--- config.mk ---
export PLATFORM = asap7
export DESIGN_NAME = freecell_move_sequencer
export DESIGN_NICKNAME = d
export VERILOG_FILES = /design/src/rtl/freecell_pkg.sv /design/src/rtl/freecell_cmd_fifo.sv /design/src/rtl/freecell_move_sequencer.sv
export SDC_FILE = /design/constraint.sdc
export NUM_CORES = 1
export LEC_CHECK = 0
export ABC_AREA = 1
export BUFFER_PORTS_ARGS = -buffer_cell BUFx2_ASAP7_75t_R
export CAP_MARGIN = 10
export CORE_ASPECT_RATIO = 1.4
export CORE_UTILIZATION = 35
export CORNER = TC
export DETAILED_ROUTE_END_ITERATION = 7
export PLACE_DENSITY = 0.52
export REMOVE_ABC_BUFFERS = 1
export SLEW_MARGIN = 0
export SYNTH_ARGS = -nofsm -noshare
export SYNTH_HDL_FRONTEND = slang
export SYNTH_SLANG_ARGS = --single-unit
--- constraint.sdc ---
# times in ps, capacitances in fF
create_clock -name clock -period 320 [get_ports clock]
set_input_delay 32 -clock clock [delete_from_list [all_inputs] [get_ports clock]]
set_output_delay 32 -clock clock [all_outputs]
set_load 1 [all_outputs]
--- src/rtl/freecell_pkg.sv ---
// Shared slot-code constants, sequencer state encoding and the move command
// payload for the FreeCell move sequencer.
package freecell_pkg;

  localparam int unsigned SLOT_W = 4;

  // Slot-code classes taken from the top bits of a 4-bit slot code.
  localparam logic             SLOT_TAB      = 1'b0;     // 0ccc
  localparam logic [1:0]       SLOT_FREE     = 2'b10;    // 10ff
  localparam logic [1:0]       SLOT_HOME     = 2'b11;    // 11xx
  localparam logic [SLOT_W-1:0] HOME_DST     = 4'b1100;
  localparam logic [SLOT_W-1:0] LAST_SCAN_SRC = 4'd11;   // last free cell

  typedef enum logic [2:0] {
    S_IDLE  = 3'd0,
    S_CHECK = 3'd1,
    S_ISSUE = 3'd2,
    S_WAIT  = 3'd3,
    S_SCAN  = 3'd4,
    S_HALT  = 3'd5
  } seq_state_t;

  typedef struct packed {
    logic [SLOT_W-1:0] src;
    logic [SLOT_W-1:0] dst;
  } cmd_t;

  // A move may never take a card back out of a home pile.
  function automatic logic is_home(input logic [SLOT_W-1:0] slot);
    return slot[SLOT_W-1:SLOT_W-2] == SLOT_HOME;
  endfunction

endpackage

--- src/rtl/freecell_cmd_fifo.sv ---
// Synchronous command FIFO with full/empty flags and a synchronous flush.
// Pointers carry one extra wrap bit to tell full from empty.
module freecell_cmd_fifo
  import freecell_pkg::*;
#(
  parameter int unsigned DEPTH = 4
) (
  input  logic clk,
  input  logic rst_n,
  input  logic clear,
  input  logic push,
  input  cmd_t din,
  input  logic pop,
  output cmd_t dout,
  output logic full,
  output logic empty
);

  localparam int unsigned AW = $clog2(DEPTH);
  localparam int unsigned PW = AW + 1;

  logic [PW-1:0] wr_ptr;
  logic [PW-1:0] rd_ptr;
  cmd_t          mem [DEPTH];

  assign empty = (wr_ptr == rd_ptr);
  assign full  = (wr_ptr[AW] != rd_ptr[AW]) && (wr_ptr[AW-1:0] == rd_ptr[AW-1:0]);
  assign dout  = mem[rd_ptr[AW-1:0]];

  // Pointer update; flush wins over any push or pop in the same cycle.
  always_ff @(posedge clk or negedge rst_n) begin
    if (!rst_n) begin
      wr_ptr <= '0;
      rd_ptr <= '0;
    end else if (clear) begin
      wr_ptr <= '0;
      rd_ptr <= '0;
    end else begin
      if (push && !full) wr_ptr <= wr_ptr + PW'(1);
      if (pop && !empty) rd_ptr <= rd_ptr + PW'(1);
    end
  end

  // Storage array; contents are don't-care until written.
  always_ff @(posedge clk) begin
    if (push && !full && !clear) mem[wr_ptr[AW-1:0]] <= din;
  end

endmodule

--- src/rtl/freecell_move_sequencer.sv ---
// FreeCell move sequencer: queues player moves, issues them to the board over
// a req/ack handshake with timeout, counts applied moves and freezes on win.
// Optional home sweep after each good move: define FREECELL_AUTO_HOME_EN.
module freecell_move_sequencer
  import freecell_pkg::*;
#(
  parameter int unsigned FIFO_DEPTH = 4,
  parameter int unsigned TIMEOUT    = 15,
  parameter int unsigned CNT_W      = 16
) (
  input  logic             clock,
  input  logic             reset_n,
  input  logic             cmd_valid,
  output logic             cmd_ready,
  input  logic [3:0]       cmd_src,
  input  logic [3:0]       cmd_dst,
  output logic             mv_req,
  output logic [3:0]       mv_src,
  output logic [3:0]       mv_dst,
  input  logic             mv_ack,
  input  logic             mv_ok,
  input  logic             win,
  output logic             busy,
  output logic             err_illegal,
  output logic             err_timeout,
  output logic             halted,
  output logic [CNT_W-1:0] move_count
);

  localparam int unsigned WAIT_W = 8;
  localparam logic [WAIT_W-1:0] WAIT_LAST = WAIT_W'(TIMEOUT - 1);

  seq_state_t        state, state_d;
  cmd_t              hold, hold_d, fifo_dout, fifo_din;
  logic [WAIT_W-1:0] wait_cnt, wait_cnt_d;
  logic              req_d, ill_d, to_d, halt_d;
  logic [3:0]        src_d, dst_d;
  logic [CNT_W-1:0]  cnt_d;
  logic              fifo_full, fifo_empty, push_c, pop_c, flush_c, move_ok_c;
`ifdef FREECELL_AUTO_HOME_EN
  logic [3:0]        scan_idx, scan_idx_d;
  logic              any_ok, any_ok_d, auto_mv, auto_mv_d;
`endif

  // Handshake-facing flags decoded from registered state.
  assign cmd_ready   = !fifo_full && !halted;
  assign busy        = (state != S_IDLE) || !fifo_empty;
  assign push_c      = cmd_valid && cmd_ready;
  assign flush_c     = win || (state == S_HALT);
  assign move_ok_c   = mv_ack && mv_ok;
  assign fifo_din.src = cmd_src;
  assign fifo_din.dst = cmd_dst;

  freecell_cmd_fifo #(.DEPTH(FIFO_DEPTH)) u_fifo (
    .clk   (clock),
    .rst_n (reset_n),
    .clear (flush_c),
    .push  (push_c),
    .din   (fifo_din),
    .pop   (pop_c),
    .dout  (fifo_dout),
    .full  (fifo_full),
    .empty (fifo_empty)
  );

  // Next-state and next-output logic; win overrides every state.
  always_comb begin
    state_d    = state;
    hold_d     = hold;
    wait_cnt_d = wait_cnt;
    req_d      = mv_req;
    src_d      = mv_src;
    dst_d      = mv_dst;
    ill_d      = 1'b0;
    to_d       = 1'b0;
    halt_d     = halted;
    cnt_d      = move_count;
    pop_c      = 1'b0;
`ifdef FREECELL_AUTO_HOME_EN
    scan_idx_d = scan_idx;
    any_ok_d   = any_ok;
    auto_mv_d  = auto_mv;
`endif
    if (win || state == S_HALT) begin
      state_d = S_HALT;
      req_d   = 1'b0;
      halt_d  = 1'b1;
    end else begin
      case (state)
        S_IDLE: begin
          if (!fifo_empty) begin
            pop_c   = 1'b1;
            hold_d  = fifo_dout;
            state_d = S_CHECK;
`ifdef FREECELL_AUTO_HOME_EN
            auto_mv_d = 1'b0;
`endif
          end
        end
        S_CHECK: begin
          if (is_home(hold.src) || hold.src == hold.dst) begin
            ill_d   = 1'b1;
            state_d = S_IDLE;
          end else begin
            state_d = S_ISSUE;
          end
        end
        S_ISSUE: begin
          req_d      = 1'b1;
          src_d      = hold.src;
          dst_d      = hold.dst;
          wait_cnt_d = '0;
          state_d    = S_WAIT;
        end
        S_WAIT: begin
          if (mv_ack || wait_cnt == WAIT_LAST) begin
            req_d = 1'b0;
            if (move_ok_c && !(&move_count)) cnt_d = move_count + CNT_W'(1);
`ifdef FREECELL_AUTO_HOME_EN
            if (!mv_ack) to_d = 1'b1;
            else if (!mv_ok && !auto_mv) ill_d = 1'b1;
            if (auto_mv) begin
              if (scan_idx == LAST_SCAN_SRC) begin
                if (any_ok || move_ok_c) begin
                  scan_idx_d = '0;
                  any_ok_d   = 1'b0;
                  state_d    = S_SCAN;
                end else begin
                  state_d = S_IDLE;
                end
              end else begin
                scan_idx_d = scan_idx + 4'd1;
                any_ok_d   = any_ok || move_ok_c;
                state_d    = S_SCAN;
              end
            end else if (move_ok_c) begin
              scan_idx_d = '0;
              any_ok_d   = 1'b0;
              state_d    = S_SCAN;
            end else begin
              state_d = S_IDLE;
            end
`else
            if (!mv_ack) to_d = 1'b1;
            else if (!mv_ok) ill_d = 1'b1;
            state_d = S_IDLE;
`endif
          end else begin
            wait_cnt_d = wait_cnt + WAIT_W'(1);
          end
        end
`ifdef FREECELL_AUTO_HOME_EN
        S_SCAN: begin
          hold_d.src = scan_idx;
          hold_d.dst = HOME_DST;
          auto_mv_d  = 1'b1;
          state_d    = S_ISSUE;
        end
`endif
        default: state_d = S_IDLE;
      endcase
    end
  end

  // State, holding register and registered outputs.
  always_ff @(posedge clock or negedge reset_n) begin
    if (!reset_n) begin
      state       <= S_IDLE;
      hold        <= '0;
      wait_cnt    <= '0;
      mv_req      <= 1'b0;
      mv_src      <= '0;
      mv_dst      <= '0;
      err_illegal <= 1'b0;
      err_timeout <= 1'b0;
      halted      <= 1'b0;
      move_count  <= '0;
    end else begin
      state       <= state_d;
      hold        <= hold_d;
      wait_cnt    <= wait_cnt_d;
      mv_req      <= req_d;
      mv_src      <= src_d;
      mv_dst      <= dst_d;
      err_illegal <= ill_d;
      err_timeout <= to_d;
      halted      <= halt_d;
      move_count  <= cnt_d;
    end
  end

`ifdef FREECELL_AUTO_HOME_EN
  // Home-sweep bookkeeping: slot index, pass success and auto-move tag.
  always_ff @(posedge clock or negedge reset_n) begin
    if (!reset_n) begin
      scan_idx <= '0;
      any_ok   <= 1'b0;
      auto_mv  <= 1'b0;
    end else begin
      scan_idx <= scan_idx_d;
      any_ok   <= any_ok_d;
      auto_mv  <= auto_mv_d;
    end
  end
`endif

endmodule
==> flow_summary.json, run 1 <==
{
  "ant_nets": 0,
  "timing.critical_path.mode_cell": "NOR2x1",
  "die-height_um": 19.5,
  "clkTransAtPathRegs_ps": 25,
  "endpoint_kind": "flop",
  "r2r_slack_ps": 15,
  "clkLatencyLatePin_ps": 65,
  "finish.instance_area_um2": 87.4,
  "vias": 4811,
  "grt_pass1_vias": 4679,
  "rr_worst_depth": 9,
  "status": "finished, final reports clean",
  "final-seq-area_um2": 29.4,
  "die_area_um2": 281,
  "cpMaxStageDelayCell": "DFFASRHQNx1",
  "dpl-instance-area_um2": 85.0,
  "n_fill_cell": 1118,
  "critical_path_class": "flop to flop",
  "drive_gt1_share_pct": 21.5,
  "relSlewSlack_pct": 62.5,
  "arrival_ps": 352,
  "power.density_mw_per_mm2": 5160,
  "seq_area_frac_synth_pct": 38.7,
  "drv_cap": 0,
  "grt_start_max_net_pins": 41,
  "avgSynthCellArea_um2": 0.135,
  "synth_top_area_cell": "DFFASRHQNx1",
  "hold_viol": 0,
  "p_comb_share_pct": 6.1,
  "cts_buffer_depth": 2,
  "p_seq_share_pct": 56.6,
  "wl_m4_um": 72,
  "leakagePower_nw": 74.5,
  "tns_ps": 0,
  "ys_warn_count": 1,
  "h-tree-depth": 3,
  "path_delay_family": "simple AND/OR/NAND/NOR gates",
  "post-synth-top-count-cell": "INVx1",
  "path_depth": 9,
  "drc": 0,
  "finalWirelength_um": 1370,
  "cts_tree": "built",
  "period_share_pct": 95.3,
  "wl_m3_um": 746,
  "max_freq_ghz": 3.28,
  "setup_viol": 0,
  "drt_iter0_drc": 106,
  "crit_path_max_fanout": 10,
  "grt_pass1_wl_um": 2270,
  "hold-worst-slack_ps": 10.0,
  "firstDrtPassIters": 3,
  "irDropWorstVdd_uv": 1510,
  "drt-m2-wl_um": 515,
  "ios": 44,
  "antenna_cells": 0,
  "critPathLaunchType": "flop",
  "core-area_um2": 215,
  "cts_setup_buffers": 0,
  "port_buffers": 43,
  "multi_input_area_um2": 40.3,
  "die-width_um": 14.5,
  "crit_buf_inv": 3,
  "synth_area_leaders": "DFFASRHQNx1 26%, DFFHQNx1 12%, OAI21x1 8.6%",
  "rsz0062_at_grt": "false",
  "critical-path-max-stage-delay_ps": 80,
  "routabilityCongestion": 0.525,
  "synthArstFlopShare_pct": 62.4,
  "grt_overflow": 0,
  "clock-root-buffer": "BUFx4",
  "p_sw_share_pct": 27.7,
  "setup_slack_ps": 14.9,
  "area_growth_syn_to_layout_pct": 14.8,
  "cts_buffers": 9,
  "critPathRequiredTime_ps": 367,
  "clock_sinks": 85,
  "via_per_inst": 5.92,
  "std_cell_rows": 64,
  "synth-seq-cells": 85,
  "grtUsageTotal_pct": 6.19,
  "clock_power_share_pct": 37.3,
  "crit_chain": "INVx1, NAND2x1, NOR2x1, INVx2, AOI21x1, NOR2x1, BUFx3, NOR2x1, AO21x1",
  "synth_ff_type": "DFFASRHQNx1",
  "syn_inst": 564,
  "report.final.slew_viol_count": 0,
  "p_int_uw": 326,
  "tightest_slew_ps": 120,
  "dpl_worst_slack_ps": 17.2,
  "netlist_area_um2": 76.1,
  "synth_common_cells": "73 x INVx1, 72 x NAND2x1, 62 x AO21x1, 62 x NOR2x1, 56 x OAI21x1",
  "start_util_pct": 35.5,
  "netSwitchingPower_uw": 125,
  "cts_resized": 0,
  "synth_top_area_share_pct": 26.4,
  "wl_per_cell_um": 1.68,
  "synth_cell_types": 32,
  "min_period_ps": 305,
  "hold_buffers": 14,
  "hp-class": "primary input to flop",
  "num-nets-final": 693,
  "fin_skew_ps": 4.85,
  "dp_hpwl_um": 1050,
  "hold_depth": 4
}
registers in the layout (all words and copies together) (netlist names), 3 cells and up:
register	flops
move_count	16
u_fifo.mem	32
u_fifo.wr_ptr	3
hold	8
mv_dst	4
mv_src	4
wait_cnt	8
state	3
u_fifo.rd_ptr	3
metrics by stage:
step | instances | power [mW] | utilization (%)
CTS | 812 | 0.457 | 40.7
floorplan | 585 | 0.277 | -
finish | 812 | 0.450 | 40.7
global route | 812 | 0.469 | 40.7
detailed placement | 782 | 0.290 | 39.6
global placement | 782 | 0.289 | 39.6
worst reg2reg max path, delay by kind of cell (launching register included):
family                 cells  stage delay (ps)
AND/OR/NAND/NOR            4               85
AO/OA/AOI/OAI              2               39
buffers and inverters      3               82
flip-flops                 1               80
cell usage in the layout, fill, tap and decap left out, drive strengths merged, types with 10 or more instances in the layout:
master     instances
BUF               95
INV               81
NAND2             75
NOR2              64
AO21              62
OAI21             56
DFFASRHQN         53
TIEHI             53
NAND3             41
DFFHQN            32
XOR2              25
AOI21             10
OR3               10
final timing paths:
path | from | end
max in group asynchronous | reset_n | move_count[7]$_DFFE_PN0P_
hold reg to reg | move_count[15]$_DFFE_PN0P_ | move_count[15]$_DFFE_PN0P_
min in group asynchronous | reset_n | wait_cnt[5]$_DFFE_PN0P_
setup / recovery | state[1]$_DFFE_PN0P_ | wait_cnt[3]$_DFFE_PN0P_
hold / removal | cmd_valid | u_fifo.wr_ptr[0]$_DFFE_PN0P_
setup reg to reg | state[1]$_DFFE_PN0P_ | wait_cnt[3]$_DFFE_PN0P_
final cells by class:
class | count | area share, %
Clock buffer | 12 | 1.30
Clock inverter | 4 | 0.267
Inverter | 77 | 4.11
Multi-Input combinational cell | 370 | 46.1
Sequential cell | 85 | 33.7
Tap cell | 128 | 4.27
Tie cell | 53 | 2.65
Timing Repair Buffer | 83 | 7.63
cells by family after synthesis:
family	synth area share (%)
buffers and inverters	8.39
AND/OR/NAND/NOR	28.8
other	0.0575
XOR/XNOR	6.13
AO/OA/AOI/OAI	18.0
flip-flops	38.7
routing by layer:
metal / track usage (%) / share of wire (%)
M7: 0 / 0
M6: 0 / 0
M5: 1.90 / 2.3
M4: 1.34 / 5.3
M3: 13.6 / 55
M2: 13.0 / 38
power groups by stage:
stage          logic, mW  clock network [mW]  registers (mW)
2_1_floorplan     0.0127                   0           0.264
3_3_place_gp      0.0249                   0           0.264
3_5_place_dp      0.0250                   0           0.264
4_1_cts           0.0279               0.174           0.255
5_1_grt           0.0296               0.184           0.255
6_report          0.0277               0.168           0.255
Power figures use the tool's default switching activity.
==> inputs of run 2 (changes only) <==
==> constraint.sdc (replaced) <==
# times in ps, capacitances in fF
create_clock -name clock -period 280 [get_ports clock]
set_input_delay 28 -clock clock [delete_from_list [all_inputs] [get_ports clock]]
set_output_delay 28 -clock clock [all_outputs]
set_load 1 [all_outputs]
==> run 2 against run 1 <==
  * The run now ends with negative setup slack unresolved
  * Routed wire length rose by 4.2%
  * Global-route usage grew 0.12 points
  * Utilization increased by 2.9 points
  * Clock skew rose by 0.22 ps
  * Hold slack got worse by 5.6 ps
  * Largest power group unchanged
==> flow_summary.json, run 2 (same netlist as run 1, synthesis figures left out) <==
{
  "status": "complete, but fails checks",
  "violations": "negative setup slack",
  "tightest_slew_ps": 100,
  "r2r-start": "u_fifo.rd_ptr[1]$_DFFE_PN0P_",
  "rsz0062_at_grt": "true",
  "power.density_mw_per_mm2": 5950,
  "largest_reg_flops": 32,
  "critical_path.startpoint": "u_fifo.rd_ptr[1]$_DFFE_PN0P_",
  "core-area_um2": 215,
  "p_total_uw": 557,
  "vias": 5003,
  "ios": 44,
  "start_util_pct": 35.5,
  "use_m4_pct": 1.22,
  "period_share_pct": 101,
  "dp_cells": 804,
  "hp-class": "primary input to flop",
  "grt_overflow": 0,
  "clkLatencyLatePin_ps": 67,
  "m2_usage_pct": 13.0,
  "drt_iter0_drc": 70,
  "clkTransAtPathRegs_ps": 28,
  "finish.instance_area_um2": 93.5,
  "clock_sinks": 85,
  "die-height_um": 19.5,
  "std_cell_rows": 64,
  "r2r_end": "u_fifo.mem[2][1]$_DFFE_PP_",
  "grt_pass1_vias": 4904,
  "grt_start_max_net_pins": 54,
  "arrival_ps": 256,
  "hold_viol": 0,
  "drc": 0,
  "antenna_cells": 0,
  "grtUsageTotal_pct": 6.31,
  "wl_per_cell_um": 1.65,
  "leakagePower_nw": 88.2,
  "dpl-instance-area_um2": 87.4,
  "critPathRequiredTime_ps": 252,
  "setup_slack_ps": -3.52,
  "finalWirelength_um": 1420,
  "setup_viol": 1,
  "finalNonFillerCells": 861,
  "clock-root-buffer": "BUFx4",
  "hold-worst-slack_ps": 4.36,
  "multi_input_area_um2": 40.7,
  "critPathLaunchType": "flop",
  "busiest_layer": "M3",
  "die-width_um": 14.5,
  "mostFrequentLayoutCells": "72 x INVx1, 72 x NAND2x1, 62 x AO21x1, 61 x NOR2x1, 59 x BUFx3",
  "num-nets-final": 742,
  "drive_gt1_share_pct": 27.6,
  "area_growth_syn_to_layout_pct": 22.8,
  "drv_cap": 0,
  "grt_pass1_wl_um": 2320,
  "routabilityCongestion": 0.543,
  "firstDrtPassIters": 3,
  "dp_hpwl_um": 1060,
  "via_per_inst": 5.81,
  "cts_buffers": 9,
  "critPathCapture": "busy",
  "endpoint_kind": "primary output",
  "relSlewSlack_pct": 68.6,
  "m3_usage_pct": 14.1,
  "die_area_um2": 281,
  "cts_buffer_depth": 2,
  "dpl_worst_slack_ps": -0.666,
  "irDropWorstVdd_uv": 2220,
  "h-tree-depth": 3,
  "port_buffers": 43,
  "min_period_ps": 284,
  "max_freq_ghz": 3.53,
  "ant_nets": 0,
  "report.final.slew_viol_count": 0,
  "cts_tree": "built",
  "critical_path_class": "flop to primary output",
  "final-seq-area_um2": 29.4,
  "rr_worst_depth": 9,
  "fin_skew_ps": 5.07,
  "n_fill_cell": 1115,
  "crit_path_max_fanout": 2,
  "r2r_slack_ps": 5
}
[run 2: how the worst min path moves through the flow]
stage	start	slack [ps]	depth (start not counted)	endpoint
6_report	mv_ok	4	4	err_illegal$_DFF_PN0_
4_1_cts	mv_ok	2	4	err_illegal$_DFF_PN0_
5_1_grt	mv_ok	3	4	err_illegal$_DFF_PN0_
2_1_floorplan	reset_n	7	0	err_illegal$_DFF_PN0_
3_3_place_gp	mv_ack	51	2	err_timeout$_DFF_PN0_
3_5_place_dp	mv_ack	50	2	err_timeout$_DFF_PN0_
[run 2: layer usage]
layer,wire length (um),up-vias
M7,0,-
M4,61,31
M6,0,0
M5,33,0
M1,-,2055
M3,793,138
M2,534,2779
[run 2: repair_timing]
item | in CTS | in global routing
gates resized for setup | 3 | 8
endpoints found under the setup margin | 8 | 32
pin swaps | 6 | 12
setup buffers | 6 | 20
cloned | 0 | 2
hold endpoints to repair | 88 | 0
hold buffers | 14 | 0
[run 2: worst max-delay path: stages, from the launching register on]
cell,delay (ps)
DFFASRHQNx1,73
XOR2x2,36
NOR2x2,14
NAND2x1,12
OR3x1,32
BUFx3,21
[run 2: cell type report]
type / instances / share of cell area, %
clock buffers: 11 / 1.36
clock inverters: 5 / 0.764
inverters: 77 / 3.85
multi-input cells: 371 / 43.6
flip-flops and latches: 85 / 31.5
well taps: 128 / 3.99
tie cells: 53 / 2.48
repair buffers: 131 / 12.5
[run 2: through the flow]
stage	util (%)	setup TNS [ps]
after CTS	42.4	-17.7
after global placement	40.7	0
after global routing	43.6	-16.4
after detailed placement	40.7	-1.29
final	43.6	-3.52
after floorplan	-	-4508
[run 2: report_power, final]
group	switching, mW	total [mW]	internal, mW
combinational	0.0213	0.0324	0.0110
clock	0.141	0.233	0.0929
sequential	0.00249	0.291	0.288
==> inputs of run 3 (changes only) <==
--- a/config.mk
+++ b/config.mk
@@ -7,12 +7,10 @@
 export LEC_CHECK = 0
 export ABC_AREA = 1
 export BUFFER_PORTS_ARGS = -buffer_cell BUFx2_ASAP7_75t_R
-export CAP_MARGIN = 10
 export CORE_ASPECT_RATIO = 1.4
 export CORE_UTILIZATION = 35
 export CORNER = TC
 export DETAILED_ROUTE_END_ITERATION = 7
-export PLACE_DENSITY = 0.52
 export REMOVE_ABC_BUFFERS = 1
 export SLEW_MARGIN = 0
 export SYNTH_ARGS = -nofsm -noshare
==> run 3 against run 2 <==
  * Non-clock buffer count decreased by 13
  * Critical path type unchanged
  * Critical path depth unchanged
  * Cell count decreased by 1.5%
  * The flow still finishes with violations (negative setup slack)
  * Register-to-register slack got worse by 13 ps
==> flow_summary.json, run 3 (same netlist as run 1, synthesis figures left out) <==
{
  "cts_buffers": 9,
  "endpoint_kind": "primary output",
  "critPathRequiredTime_ps": 252,
  "ios": 44,
  "mostFrequentLayoutCells": "72 x INVx1, 72 x NAND2x1, 62 x AO21x1, 61 x NOR2x1",
  "num-nets-final": 729,
  "critPathLaunchType": "flop",
  "grt_pass1_vias": 4910,
  "start_util_pct": 35.5,
  "drt_iter0_drc": 71,
  "hold_viol": 0,
  "violations": "negative setup slack",
  "rsz0062_at_grt": "true",
  "area_growth_syn_to_layout_pct": 24.3,
  "cts_tree": "built",
  "power.density_mw_per_mm2": 5980,
  "setup_slack_ps": -8.51,
  "fin_skew_ps": 6.13,
  "crit_path_max_fanout": 2,
  "firstDrtPassIters": 3,
  "grt_overflow": 0,
  "clkLatencyLatePin_ps": 68,
  "status": "complete, but fails checks",
  "die-height_um": 19.5,
  "drt-m2-wl_um": 533,
  "port_buffers": 43,
  "vias": 4950,
  "min_period_ps": 289,
  "clkTransAtPathRegs_ps": 33,
  "grt_start_max_net_pins": 28,
  "period_share_pct": 103,
  "drv_cap": 0,
  "clock_sinks": 85,
  "core-area_um2": 215,
  "finalNonFillerCells": 848,
  "p_total_uw": 566,
  "ant_nets": 0,
  "std_cell_rows": 64,
  "top_layer": "M5",
  "grtUsageTotal_pct": 6.19,
  "largest_reg_flops": 32,
  "report.final.slew_viol_count": 0,
  "tightest_slew_ps": 120,
  "via_per_inst": 5.84,
  "critical_path_class": "flop to primary output",
  "grt_pass1_wl_um": 2260,
  "wl_m3_um": 820,
  "dp_cells": 804,
  "drive_gt1_share_pct": 27.2,
  "wl_per_cell_um": 1.71,
  "hp-class": "primary input to flop",
  "tns_ps": -54.2,
  "routabilityCongestion": 0.547,
  "h-tree-depth": 3,
  "setup_viol": 9,
  "drc": 0,
  "max_freq_ghz": 3.47,
  "arrival_ps": 261,
  "irDropWorstVdd_uv": 2090,
  "dp_hpwl_um": 1060,
  "relSlewSlack_pct": 62.6,
  "leakagePower_nw": 88.5,
  "antenna_cells": 0,
  "wl_m4_um": 68,
  "die-width_um": 14.5,
  "cts_buffer_depth": 2,
  "finalWirelength_um": 1450,
  "die_area_um2": 281,
  "clock-root-buffer": "BUFx4"
}
run 3: cell count changes in the layout (fill, tap and decap cells not counted), sizes merged:
cell	delta
INV	-2
BUF	-14
CKINVDC	+3
run 3: worst max-delay path, stage by stage, from the launching register on:
cell	delay [ps]
DFFASRHQNx1	72
XOR2x2	35
NOR2x1	16
NAND2x1	14
OR3x1	34
BUFx3	21
run 3: area by class of cell:
cell class              instances  area (um2)
tie cells                      53        2.32
fillers                      1092         120
multi-input cells             371        41.7
well taps                     128        3.73
inverters                      77        3.60
clock inverters                 6        1.57
flip-flops and latches         85        29.4
repair buffers                118        11.2
clock buffers                  10        1.12
run 3: path summary, 6_finish.rpt:
check	from	depth (start not counted)	slack [ps]	endpoint
max in group asynchronous	reset_n	4	219	wait_cnt[5]$_DFFE_PN0P_
max reg2reg	u_fifo.rd_ptr[0]$_DFFE_PN0P_	8	-8	u_fifo.mem[3][5]$_DFFE_PP_
max	u_fifo.rd_ptr[1]$_DFFE_PN0P_	5	-9	busy
min in group asynchronous	reset_n	4	4	move_count[15]$_DFFE_PN0P_
min	cmd_valid	4	4	u_fifo.wr_ptr[0]$_DFFE_PN0P_
min reg2reg	move_count[15]$_DFFE_PN0P_	1	55	move_count[15]$_DFFE_PN0P_
run 3: timing repair:
action	4_1_cts	5_1_grt
setup buffers	5	4
cloned	0	4
hold buffers	15	0
endpoints found under the setup margin	4	39
gates resized for setup	3	15
pin swaps	1	12
endpoints found under the hold margin	60	0
run 3: per-layer routing:
metal	global-route usage, %	vias up
M1	-	2023
M2	12.3	2745
M3	14.3	150
M4	1.38	32
M5	1.67	0
M6	0	0
M7	0	-
run 3: stage by stage:
| step | util, % | worst slack (ps) | cell area (um2) | hold WS [ps] |
|---|---|---|---|---|
| after floorplan | - | -121 | 75.6 | 6.84 |
| after global placement | 40.8 | 8.53 | 87.6 | 49.6 |
| after detailed placement | 40.8 | 4.90 | 87.6 | 50.0 |
| after CTS | 42.8 | -11.8 | 91.9 | 2.69 |
| after global routing | 44.1 | -18.6 | 94.6 | 0.314 |
| final | 44.1 | -8.51 | 94.6 | 3.68 |
run 3: where the power goes:
part | total, mW | switching (mW) | internal, mW
Clock | 0.242 | 0.152 | 0.0904
Sequential | 0.291 | 0.00249 | 0.288
Combinational | 0.0335 | 0.0225 | 0.0109
